## src/rtl/rvx_timer_scheduler.sv

```systemverilog
// rvx_timer_scheduler: multiplexes NUM_CHANNELS 64-bit deadlines
// onto one machine timer, programming mtimecmp with the earliest.
//
// Ports:
//   clock, reset         sync active-high reset
//   cmd_valid/op/channel/deadline, cmd_ready
//                        host arm(0)/cancel(1) command port
//   expired_pending      sticky per-channel expiry flags
//   expired_clear        write-1-to-clear for expired_pending
//   timer_irq            registered OR of expired_pending
//   mt_address/write_data/write_strobe/write_request
//                        write master toward the timer
//   mt_write_response    timer write acknowledge
//   mt_irq               timer interrupt (mtime >= mtimecmp)
module rvx_timer_scheduler #(
  parameter int NUM_CHANNELS = 4,
  parameter int CH_W =
    (NUM_CHANNELS > 1) ? $clog2(NUM_CHANNELS) : 1
) (
  input  logic                    clock,
  input  logic                    reset,
  input  logic                    cmd_valid,
  input  logic                    cmd_op,
  input  logic [CH_W-1:0]         cmd_channel,
  input  logic [63:0]             cmd_deadline,
  output logic                    cmd_ready,
  output logic [NUM_CHANNELS-1:0] expired_pending,
  input  logic [NUM_CHANNELS-1:0] expired_clear,
  output logic                    timer_irq,
  output logic [4:0]              mt_address,
  output logic [31:0]             mt_write_data,
  output logic [3:0]              mt_write_strobe,
  output logic                    mt_write_request,
  input  logic                    mt_write_response,
  input  logic                    mt_irq
);

  localparam logic [4:0] ADDR_CR   = 5'h00;
  localparam logic [4:0] ADDR_CMPL = 5'h0C;
  localparam logic [4:0] ADDR_CMPH = 5'h10;

  typedef enum logic [2:0] {
    INIT,
    SCAN,
    WR_HMAX,
    WR_LO,
    WR_HI,
    SETTLE,
    ARMED
  } state_t;

  state_t state;
  state_t state_next;

  logic [NUM_CHANNELS-1:0] valid;
  logic [63:0]             deadline [NUM_CHANNELS];
  logic [63:0]             target_deadline;
  logic                    target_valid;
  logic [63:0]             scan_min;
  logic                    scan_hit;
  logic [NUM_CHANNELS-1:0] hit_mask;
  logic                    cr_sent;
  logic                    wr_done;
  logic                    accept;
  logic                    expire;

  // A response in the request cycle can only be stale.
  assign wr_done = mt_write_response & ~mt_write_request;

  assign cmd_ready =
    (state == ARMED) & ~(mt_irq & target_valid);
  assign accept = cmd_valid & cmd_ready;
  assign expire =
    (state == ARMED) & mt_irq & target_valid;

  assign mt_write_strobe = 4'hF;

  // Strict less-than keeps the lowest index on ties.
  always_comb begin
    scan_min = '1;
    scan_hit = 1'b0;
    for (int i = 0; i < NUM_CHANNELS; i++) begin
      if (valid[i] &&
          (!scan_hit || deadline[i] < scan_min)) begin
        scan_min = deadline[i];
        scan_hit = 1'b1;
      end
    end
  end

  always_comb begin
    hit_mask = '0;
    for (int i = 0; i < NUM_CHANNELS; i++) begin
      hit_mask[i] = expire & valid[i] &
        (deadline[i] <= target_deadline);
    end
  end

  always_comb begin
    state_next = state;
    unique case (state)
      INIT:    if (cr_sent && wr_done)
                 state_next = SCAN;
      SCAN:    state_next = WR_HMAX;
      WR_HMAX: if (wr_done) state_next = WR_LO;
      WR_LO:   if (wr_done) state_next = WR_HI;
      WR_HI:   if (wr_done) state_next = SETTLE;
      SETTLE:  state_next = ARMED;
      ARMED:   if (expire || accept)
                 state_next = SCAN;
      default: state_next = INIT;
    endcase
  end

  always_ff @(posedge clock) begin
    if (reset) begin
      state           <= INIT;
      valid           <= '0;
      target_valid    <= 1'b0;
      target_deadline <= '1;
      expired_pending <= '0;
      timer_irq       <= 1'b0;
      for (int i = 0; i < NUM_CHANNELS; i++)
        deadline[i] <= '0;
    end else begin
      state <= state_next;
      if (state == SCAN) begin
        target_valid    <= scan_hit;
        target_deadline <= scan_min;
      end
      for (int i = 0; i < NUM_CHANNELS; i++) begin
        if (hit_mask[i]) begin
          valid[i] <= 1'b0;
        end else if (accept &&
                     cmd_channel == CH_W'(i)) begin
          valid[i] <= ~cmd_op;
          if (!cmd_op)
            deadline[i] <= cmd_deadline;
        end
      end
      // Expiry set beats a same-cycle clear.
      expired_pending <=
        (expired_pending & ~expired_clear) | hit_mask;
      timer_irq <= |expired_pending;
    end
  end

  // CMPH is parked at all-ones first so the
  // half-written compare never fires early.
  always_ff @(posedge clock) begin
    if (reset) begin
      mt_write_request <= 1'b0;
      mt_address       <= '0;
      mt_write_data    <= '0;
      cr_sent          <= 1'b0;
    end else begin
      mt_write_request <= 1'b0;
      unique case (1'b1)
        (state == INIT) && !cr_sent: begin
          mt_write_request <= 1'b1;
          mt_address       <= ADDR_CR;
          mt_write_data    <= 32'h1;
          cr_sent          <= 1'b1;
        end
        state == SCAN: begin
          mt_write_request <= 1'b1;
          mt_address       <= ADDR_CMPH;
          mt_write_data    <= '1;
        end
        (state == WR_HMAX) && wr_done: begin
          mt_write_request <= 1'b1;
          mt_address       <= ADDR_CMPL;
          mt_write_data    <= target_deadline[31:0];
        end
        (state == WR_LO) && wr_done: begin
          mt_write_request <= 1'b1;
          mt_address       <= ADDR_CMPH;
          mt_write_data    <= target_deadline[63:32];
        end
        default: ;
      endcase
    end
  end

endmodule

```

## config.mk

```make
export PLATFORM = asap7
export DESIGN_NAME = rvx_timer_scheduler
export DESIGN_NICKNAME = d
export VERILOG_FILES = /design/src/rtl/rvx_timer_scheduler.sv
export SDC_FILE = /design/constraint.sdc
export NUM_CORES = 1
export LEC_CHECK = 0
export BUFFER_PORTS_ARGS = -buffer_cell BUFx3_ASAP7_75t_R
export CAP_MARGIN = 10
export CORE_ASPECT_RATIO = 0.7
export CORE_MARGIN = 1
export CORE_UTILIZATION = 36
export CORNER = TC
export CTS_BUF_LIST = BUFx16f_ASAP7_75t_R
export DETAILED_ROUTE_END_ITERATION = 8
export PLACE_DENSITY = 0.52
export SYNTH_ARGS = -nofsm -noshare
export SYNTH_HDL_FRONTEND = slang
export SYNTH_SLANG_ARGS = --single-unit
```

## constraint.sdc

```tcl
# times in ps, capacitances in fF
create_clock -name clock -period 1060 [get_ports clock]
set_input_delay 212 -clock clock [delete_from_list [all_inputs] [get_ports clock]]
set_output_delay 212 -clock clock [all_outputs]
set_load 1 [all_outputs]
```

==> flow_summary.yaml, run 1 <==
timing:
  slew_violations: 0
  fin_worst_skew_ps: 14.4
  relSlewSlack: 0.176
  rsz0062_at_grt: "true"
  setup_viol: 64
  finalCritPeriodShare: 1.12
  worst_pin_slew_ps: 264
  whs_ps: 63.9
  setup_ws_ps: -131
  tns_ps: -7766
  min_period_ps: 1191
  hold_violations: 0
  max_freq_ghz: 0.840
worst_hold_path:
  holdPathStages: 1
  min_delay_worst_endpoint: "target_valid"
  hold_path_class: "flop to flop"
  hold_path_startpoint: "target_valid"
grt:
  grt_pass1_wl_mm: 20.1
  grt_max_degree: 85
  overflow: 0
  grt_usage: 0.132
  grt_pass1_vias: 30464
route:
  route.m4.wl_mm: 2.53
  remaining_drc_errors: 0
  post_drt_wl_per_cell_um: 3.80
  final_antenna_net_count: 0
  wl_m2_mm: 5.71
  vias_per_cell: 9.49
  drt-initial-drc-count: 1023
  first_pass_iters: 4
  dr_total_vias: 36265
  totalWireLength_mm: 14.5
  routed.top_layer: "M6"
  dr_wl_m3_mm: 6.03
synth:
  yosys.cell_count.top_type: "INVx1"
  synth_warnings: 1
  synthTopCellsByArea: "DFFHQNx1 27%, AO22x1 6.4%, AO32x1 5.9%, MAJx2 5.5%, XNOR2x2 5.5%"
  netlist_area_sq_um: 399
  synth.top_cell.area_share: 0.270
  yosys.area.top_type: "DFFHQNx1"
  syn_inst: 3194
  seq_area_frac_synth: 0.270
  synthFlopType: "DFFHQNx1"
  async_reset_ff_frac: 0
  yosys.cell_types.count: 50
  synth-seq-cells: 369
  synth_area_per_cell_sq_um: 0.125
  synth_common_cells: "446 x INVx1, 369 x DFFHQNx1, 203 x BUFx2"
setup_path:
  worst-r2r-cell-count: 32
  max_stage_delay_ps: 64
  path_buf_inv: 8
  crit_required_ps: 1137
  r2r_setup_slack_ps: -131
  r2r_start: "valid[0]"
  worst-path-max-fanout: 32
  path_delay_family: "compound AO/OA/AOI/OAI gates"
  critPathMostFrequentCell: "BUFx6f"
  start_kind: "flop"
  arrival_ps: 1267
  crit_path_end_kind: "flop"
  reg2reg_to: "target_deadline[59]"
  crit_type: "flop to flop"
  crit_path_top_delay_cell: "DFFHQNx2"
die:
  initial_core_util: 0.364
  num_rows: 102
  io_pins: 124
  die_y_um: 29.8
  die_w_um: 41.8
  die_area_sq_um: 1250
  coreArea_sq_um: 1090
finish:
  fillCellCount: 5346
  final_net_count: 3625
  instances_no_fill: 3822
  drive_gt1_frac: 0.402
  design_area_sq_um: 450
  area_delta_synth_final_pct: 12.8
  diodes: 0
clock_network:
  clockBufferDepth: 3
  cts.sinks: 369
  tritoncts: "built"
  cts_buffers: 23
  cts-root-buf: "BUFx16f"
  cts_max_level: 1
  path_clk_slew_ps: 17
  clk_latency_ps: 88
place:
  port_buffers: 117
  dpl_cell_area_sq_um: 437
  dp.cells: 3771
  dp_hpwl_mm: 10.9
  globalplace.congestion: 0.652
run_status:
  outcome: "finished, violations left"
  violations: "negative setup slack"
power_and_ir_drop:
  worst_ir_drop_vdd_uv: 1750
  power_density_nw_per_um2: 2810
  p_leak_nw: 499
  p_total_mw: 1.26
flow_run:
  cap_violations: 0
-- flip-flops by register name (all words and copies together) (netlist names) --
name / cells
deadline: 256
target_deadline: 64
mt_write_data: 32
expired_pending: 4
valid: 4
state: 3
mt_address: 2
cr_sent: 1
mt_write_request: 1
target_valid: 1
timer_irq: 1
-- worst max path at each step --
stage / from / endpoint / depth (start not counted) / slack, ps
5_1_grt: valid[0] / target_deadline[1] / 32 / -134
3_3_place_gp: valid[0] / target_deadline[0] / 29 / -80
6_report: valid[0] / target_deadline[59] / 32 / -131
2_1_floorplan: deadline[1][31] / target_deadline[0] / 30 / 21
4_1_cts: valid[0] / target_deadline[3] / 32 / -83
3_5_place_dp: valid[0] / target_deadline[49] / 30 / -86
-- worst register-to-register path, delay by kind of cell, from the launching register on --
| family | cells | stage delay, ps |
|---|---|---|
| AO/OA/AOI/OAI | 14 | 522 |
| AND/OR/NAND/NOR | 8 | 319 |
| buffers and inverters | 8 | 220 |
| XOR/XNOR | 2 | 60 |
| flip-flops | 1 | 64 |
-- cells by family (layout without fill, tap and decap cells) --
group	Yosys count	count (layout)	synth area share
AO/OA/AOI/OAI	1117	1117	0.343
buffers and inverters	691	1059	0.0997
AND/OR/NAND/NOR	655	655	0.154
flip-flops	369	369	0.270
XOR/XNOR	192	192	0.0773
adder cells (fa/ha/maj)	168	168	0.0553
other	2	6	0.000219
-- area by class of cell --
type	instances	area [sq um]	area share
clock buffers	25	8.02	0.0178
multi-input cells	2132	251	0.559
clock inverters	17	1.98	0.00441
well taps	256	7.46	0.0166
inverters	446	19.5	0.0434
flip-flops and latches	369	108	0.239
tie cells	6	0.262	0.000584
repair buffers	571	53.4	0.119
-- power by group --
group | switching, mW | internal [mW]
Sequential | 0.102 | 0.493
Combinational | 0.159 | 0.166
Clock | 0.171 | 0.170
Total | 0.432 | 0.829
-- through the flow --
stage               utilization  setup slack [ps]
floorplan                     -              20.8
global placement          0.399             -80.1
detailed placement        0.400             -85.9
CTS                       0.411             -83.0
global route              0.411              -134
finish                    0.411              -131
-- layout by cell type, fill, tap and decap left out, types with 5 or more instances in the layout --
master / synthesis / final
AO222x2: 5 / 5
AOI211x1: 11 / 11
AND5x1: 10 / 10
NAND2x1: 100 / 100
OR2x2: 49 / 49
OA222x2: 8 / 8
BUFx6f: 5 / 37
XNOR2x2: 137 / 137
AO22x1: 195 / 195
OR5x1: 16 / 16
OAI22x1: 11 / 11
BUFx16f: 0 / 25
XOR2x2: 53 / 53
INVx1: 446 / 448
AND4x1: 62 / 59
AO32x1: 200 / 200
AND3x1: 44 / 44
AND2x2: 131 / 129
OAI21x1: 30 / 30
BUFx3: 19 / 524
OA33x2: 9 / 9
INVx2: 0 / 9
AOI21x1: 50 / 50
AO21x1: 153 / 153
NOR3x1: 19 / 19
OR4x1: 54 / 54
NOR2x1: 95 / 95
DFFHQNx1: 369 / 368
AOI22x1: 51 / 51
MAJx2: 168 / 168
OR3x1: 70 / 70
AO221x1: 135 / 135
OA22x2: 46 / 46
BUFx12f: 6 / 6
OA21x2: 143 / 143
OA211x2: 52 / 52
-- routing by layer --
metal	GRT usage	up-vias
M3	0.232	3318
M2	0.335	20241
M6	0	0
M5	0.0129	4
M4	0.0707	233
M7	0	-
M1	-	12469
-- timing repair --
item / CTS / global route
setup buffers: 3 / 1
cloned: 5 / 0
hold endpoints to repair: 0 / 0
gates resized for setup: 33 / 2
endpoints found under the setup margin: 64 / 64
hold buffers: 0 / 0
pin swaps: 8 / 1
(Power assumes the default switching activity.)
==> inputs of run 2 (changes only) <==
--- a/config.mk
+++ b/config.mk
@@ -7,7 +7,7 @@
 export LEC_CHECK = 0
 export BUFFER_PORTS_ARGS = -buffer_cell BUFx3_ASAP7_75t_R
 export CAP_MARGIN = 10
-export CORE_ASPECT_RATIO = 0.7
+export CORE_ASPECT_RATIO = 1.2
 export CORE_MARGIN = 1
 export CORE_UTILIZATION = 36
 export CORNER = TC
==> flow_summary.yaml, run 2 (synthesis results as in run 1) <==
run_status:
  outcome: "finished, violations left"
  violations: "negative setup slack"
place:
  port_buffers: 117
  globalplace.congestion: 0.626
  dp_hpwl_mm: 10.5
  dpl_cell_area_sq_um: 441
setup_path:
  crit_path_top_delay_cell: "DFFHQNx2"
  crit_type: "flop to flop"
  start_kind: "flop"
  worst-path-max-fanout: 18
  r2r_setup_slack_ps: -103
  crit_path_end_kind: "flop"
  crit_start: "valid[0]"
  arrival_ps: 1233
  crit_required_ps: 1129
  r2r_start: "valid[0]"
  critPathMostFrequentCell: "BUFx3"
  max_stage_delay_ps: 72
power_and_ir_drop:
  seqPwrFrac: 0.478
  worst_ir_drop_vdd_uv: 1340
  power_density_nw_per_um2: 2760
  p_leak_nw: 501
  p_sw_mw: 0.421
  p_int_mw: 0.826
  swShare: 0.337
  p_clk_frac: 0.264
  pwr-share-comb: 0.258
finish:
  final_cell_mix: "541 x BUFx3, 447 x INVx1, 368 x DFFHQNx1, 200 x AO32x1, 193 x AO22x1"
  reg_top3: "deadline (256), target_deadline (64), mt_write_data (32)"
  fillCellCount: 5468
  regMostFlops: "deadline"
  area_delta_synth_final_pct: 13.4
  diodes: 0
  design_area_sq_um: 452
  largest_reg_flops: 256
  final_common_cell: "BUFx3"
  drive_gt1_frac: 0.404
  final_net_count: 3640
die:
  initial_core_util: 0.363
  coreArea_sq_um: 1100
  num_rows: 134
  die_y_um: 38.5
  io_pins: 124
  die_w_um: 32.4
  die_area_sq_um: 1250
route:
  first_pass_iters: 7
  vias_per_cell: 8.92
  totalWireLength_mm: 13.9
  wl_m2_mm: 4.76
  final_antenna_net_count: 0
  post_drt_wl_per_cell_um: 3.55
  remaining_drc_errors: 0
  route.m4.wl_mm: 1.33
  dr_wl_m3_mm: 7.34
  dr_total_vias: 34908
  drt-initial-drc-count: 855
clock_network:
  path_clk_slew_ps: 17
  cts.sinks: 369
  cts_max_level: 1
  clockBufferDepth: 3
  clk_latency_ps: 81
  tritoncts: "built"
  cts-root-buf: "BUFx16f"
  cts_buffers: 23
timing:
  rsz0062_at_grt: "true"
  fin_worst_skew_ps: 9.24
  finalCritPeriodShare: 1.10
  min_period_ps: 1163
  hold_violations: 0
  worst_pin_slew_ps: 266
  slew_violations: 0
  relSlewSlack: 0.169
  setup_viol: 64
  tns_ps: -5933
  max_freq_ghz: 0.860
  setup_ws_ps: -103
  whs_ps: 62.8
grt:
  grt_max_degree: 149
  grt_usage: 0.129
  overflow: 0
  grt_pass1_vias: 31097
  grt_pass1_wl_mm: 19.5
flow_run:
  cap_violations: 0
worst_hold_path:
  hold_path_startpoint: "target_valid"
  hold_path_class: "flop to flop"
[run 2: cell count changes in the layout (fill, tap and decap cells not counted), moves of 3 or more]
cell    before  now
BUFx3      524  541
INVx5        0    3
BUFx4f       3    6
BUFx6f      37   32
[run 2: critical path, delay by kind of cell, from the launching register on]
kind                      cells  cell delay, ps
buffers and inverters        11             294
DFF                           1              72
and+or+nand+nor               7             224
AOI/OAI and AO/OA            16             473
xor gates and xnor gates      1              37
[run 2: per-layer routing]
| metal | vias to the layer above | track usage | part of all wire |
|---|---|---|---|
| M5 | 0 | 0.0303 | 0.034 |
| M2 | 19807 | 0.268 | 0.34 |
| M7 | - | 0 | 0 |
| M4 | 250 | 0.0297 | 0.095 |
| M1 | 12498 | - | - |
| M3 | 2353 | 0.291 | 0.53 |
| M6 | 0 | 0 | 0 |
[run 2: path summary, 6_finish.rpt]
check,to,cells after the start
setup / recovery,target_deadline[13],35
hold / removal,target_valid,1
setup reg to reg,target_deadline[13],35
hold reg to reg,target_valid,1
[run 2: what timing repair did]
action | CTS | global route
gates cloned | 3 | 2
resized for setup | 19 | 9
hold buffers | 0 | 0
setup buffers | 5 | 3
pin swaps | 4 | 4
endpoints found under the setup margin | 64 | 64
[run 2: cell type report]
cell class / count / area (sq um) / area share
clock buffers: 25 / 8.02 / 0.0177
clock inverters: 15 / 1.02 / 0.00226
inverters: 446 / 19.5 / 0.0432
multi-input cells: 2132 / 251 / 0.556
flip-flops and latches: 369 / 108 / 0.238
well taps: 336 / 9.80 / 0.0217
tie cells: 6 / 0.262 / 0.000581
repair buffers: 586 / 54.4 / 0.120
[run 2: power groups by stage]
stage          registers [mW]  logic, mW  clock network [mW]
3_5_place_dp            0.608      0.318                   0
5_1_grt                 0.598      0.334               0.344
2_1_floorplan           0.529      0.301                   0
6_report                0.596      0.322               0.329
4_1_cts                 0.594      0.319               0.331
3_3_place_gp            0.608      0.316                   0
[run 2: per-stage QoR]
| step | power [mW] | util | std cells | setup slack (ps) |
|---|---|---|---|---|
| floorplan | 0.829 | - | 3198 | 20.8 |
| global placement | 0.924 | 0.401 | 3860 | -88.0 |
| detailed placement | 0.926 | 0.401 | 3862 | -94.6 |
| CTS | 1.24 | 0.411 | 3910 | -80.5 |
| global route | 1.28 | 0.412 | 3915 | -110 |
| finish | 1.25 | 0.412 | 3915 | -103 |
==> inputs of run 3 (changes only) <==
--- a/config.mk
+++ b/config.mk
@@ -9,11 +9,11 @@
 export CAP_MARGIN = 10
 export CORE_ASPECT_RATIO = 1.2
 export CORE_MARGIN = 1
-export CORE_UTILIZATION = 36
+export CORE_UTILIZATION = 40
 export CORNER = TC
 export CTS_BUF_LIST = BUFx16f_ASAP7_75t_R
 export DETAILED_ROUTE_END_ITERATION = 8
-export PLACE_DENSITY = 0.52
+export PLACE_DENSITY = 0.57
 export SYNTH_ARGS = -nofsm -noshare
 export SYNTH_HDL_FRONTEND = slang
 export SYNTH_SLANG_ARGS = --single-unit
==> flow_summary.yaml, run 3 (synthesis results as in run 1) <==
run_status:
  outcome: "finished, violations left"
  violations: "max-slew violations, negative setup slack"
finish:
  seq_area_sq_um: 108
  reg_top3: "deadline (256), target_deadline (64), mt_write_data (32)"
  fin_util: 0.459
  diodes: 0
  fillCellCount: 4959
  final_cell_mix: "548 x BUFx3, 447 x INVx1, 368 x DFFHQNx1, 200 x AO32x1, 189 x AO22x1"
  largest_reg_flops: 256
  design_area_sq_um: 453
  multi_input_area_sq_um: 252
  final_common_cell: "BUFx3"
  area_delta_synth_final_pct: 13.7
  drive_gt1_frac: 0.408
  regMostFlops: "deadline"
  instances_no_fill: 3905
  final_net_count: 3647
grt:
  grt_pass1_wl_mm: 19.0
  grt_max_degree: 162
  grt.busiest_layer: "M3"
  grt_pass1_vias: 31047
  m3_usage: 0.316
  grt_usage: 0.136
  overflow: 0
  globalRoutem2Util: 0.274
  m4_usage: 0.0294
die:
  io_pins: 124
  coreArea_sq_um: 987
  die_w_um: 30.8
  die_area_sq_um: 1130
  die_y_um: 36.6
  initial_core_util: 0.404
  num_rows: 127
worst_hold_path:
  hold_path_startpoint: "target_valid"
  holdPathStages: 1
  min_delay_worst_endpoint: "target_valid"
  hold_path_class: "flop to flop"
clock_network:
  clk_latency_ps: 82
  cts_hold_buffers: 0
  cts_buffers: 23
  cts-root-buf: "BUFx16f"
  tritoncts: "built"
  cts.sinks: 369
  cts_max_level: 1
  path_clk_slew_ps: 16
  clockBufferDepth: 3
place:
  globalplace.congestion: 0.655
  dp.cells: 3826
  dp_hpwl_mm: 10.2
  port_buffers: 117
  dpl_cell_area_sq_um: 438
  dp_slack_ps: -91.2
timing:
  slew_violations: 26
  fin_worst_skew_ps: 10.1
  worst_pin_slew_ps: 337
  relSlewSlack: -0.0545
  finalCritPeriodShare: 1.10
  setup_viol: 64
  setup_ws_ps: -109
  rsz0062_at_grt: "true"
  hold_violations: 0
  tns_ps: -6282
  whs_ps: 62.9
  max_freq_ghz: 0.855
  min_period_ps: 1169
setup_path:
  critPathMostFrequentCell: "OA21x2"
  crit_start: "valid[0]"
  crit_path_end_kind: "flop"
  arrival_ps: 1235
  r2r_start: "valid[0]"
  reg2reg_to: "target_deadline[12]"
  crit_path_top_delay_cell: "DFFHQNx2"
  worst-path-max-fanout: 35
  max_stage_delay_ps: 80
  worst-r2r-cell-count: 31
  crit_required_ps: 1125
  crit_type: "flop to flop"
  r2r_setup_slack_ps: -109
  start_kind: "flop"
route:
  totalWireLength_mm: 13.7
  first_pass_iters: 4
  final_antenna_net_count: 0
  vias_per_cell: 9.00
  remaining_drc_errors: 0
  drt-initial-drc-count: 864
  dr_total_vias: 35148
  post_drt_wl_per_cell_um: 3.52
power_and_ir_drop:
  worst_ir_drop_vdd_uv: 1550
  power_density_nw_per_um2: 2790
  p_leak_nw: 505
  p_total_mw: 1.26
flow_run:
  cap_violations: 0
-- run 3: cell count changes in the layout (fill, tap and decap cells not counted), sizes merged --
cell / previous run / this run
INV: 461 / 459
CKINVDC: 0 / 1
OA21: 143 / 144
BUF: 611 / 619
-- run 3: how the worst max path moves through the flow --
stage	endpoint	slack (ps)	depth (start not counted)
2_1_floorplan	target_deadline[0]	21	30
3_3_place_gp	target_deadline[13]	-82	30
3_5_place_dp	target_deadline[13]	-91	30
4_1_cts	target_deadline[21]	-72	34
5_1_grt	target_deadline[13]	-112	32
6_report	target_deadline[12]	-109	31
-- run 3: area by class of cell --
| class | instances | area share |
|---|---|---|
| Tie cell | 6 | 0.000579 |
| Sequential cell | 369 | 0.237 |
| Inverter | 446 | 0.0431 |
| Clock buffer | 27 | 0.0191 |
| Timing Repair Buffer | 592 | 0.122 |
| Multi-Input combinational cell | 2133 | 0.555 |
| Tap cell | 318 | 0.0204 |
| Clock inverter | 14 | 0.00267 |
-- run 3: repair_timing --
action / CTS / global route
gates cloned: 0 / 10
pin swaps: 5 / 9
setup buffers: 15 / 13
endpoints found under the setup margin: 64 / 64
gates resized for setup: 6 / 32
-- run 3: critical path, delay by kind of cell, from the launching register on --
family / cells / cell delay (ps)
DFF: 1 / 80
AOI/OAI and AO/OA: 12 / 374
and+or+nand+nor: 11 / 434
buffers and inverters: 7 / 185
xor gates and xnor gates: 1 / 27
-- run 3: report_power, final --
part / internal (mW) / leakage, nW / switching (mW)
clock: 0.180 / 14.9 / 0.165
combinational: 0.167 / 409 / 0.154
sequential: 0.493 / 80.9 / 0.105
-- run 3: layer usage --
metal,up-vias,wire length [um]
M1,12515,-
M2,19708,4440
M3,2593,7320
M4,325,1430
M5,7,538
M6,0,3
M7,-,0
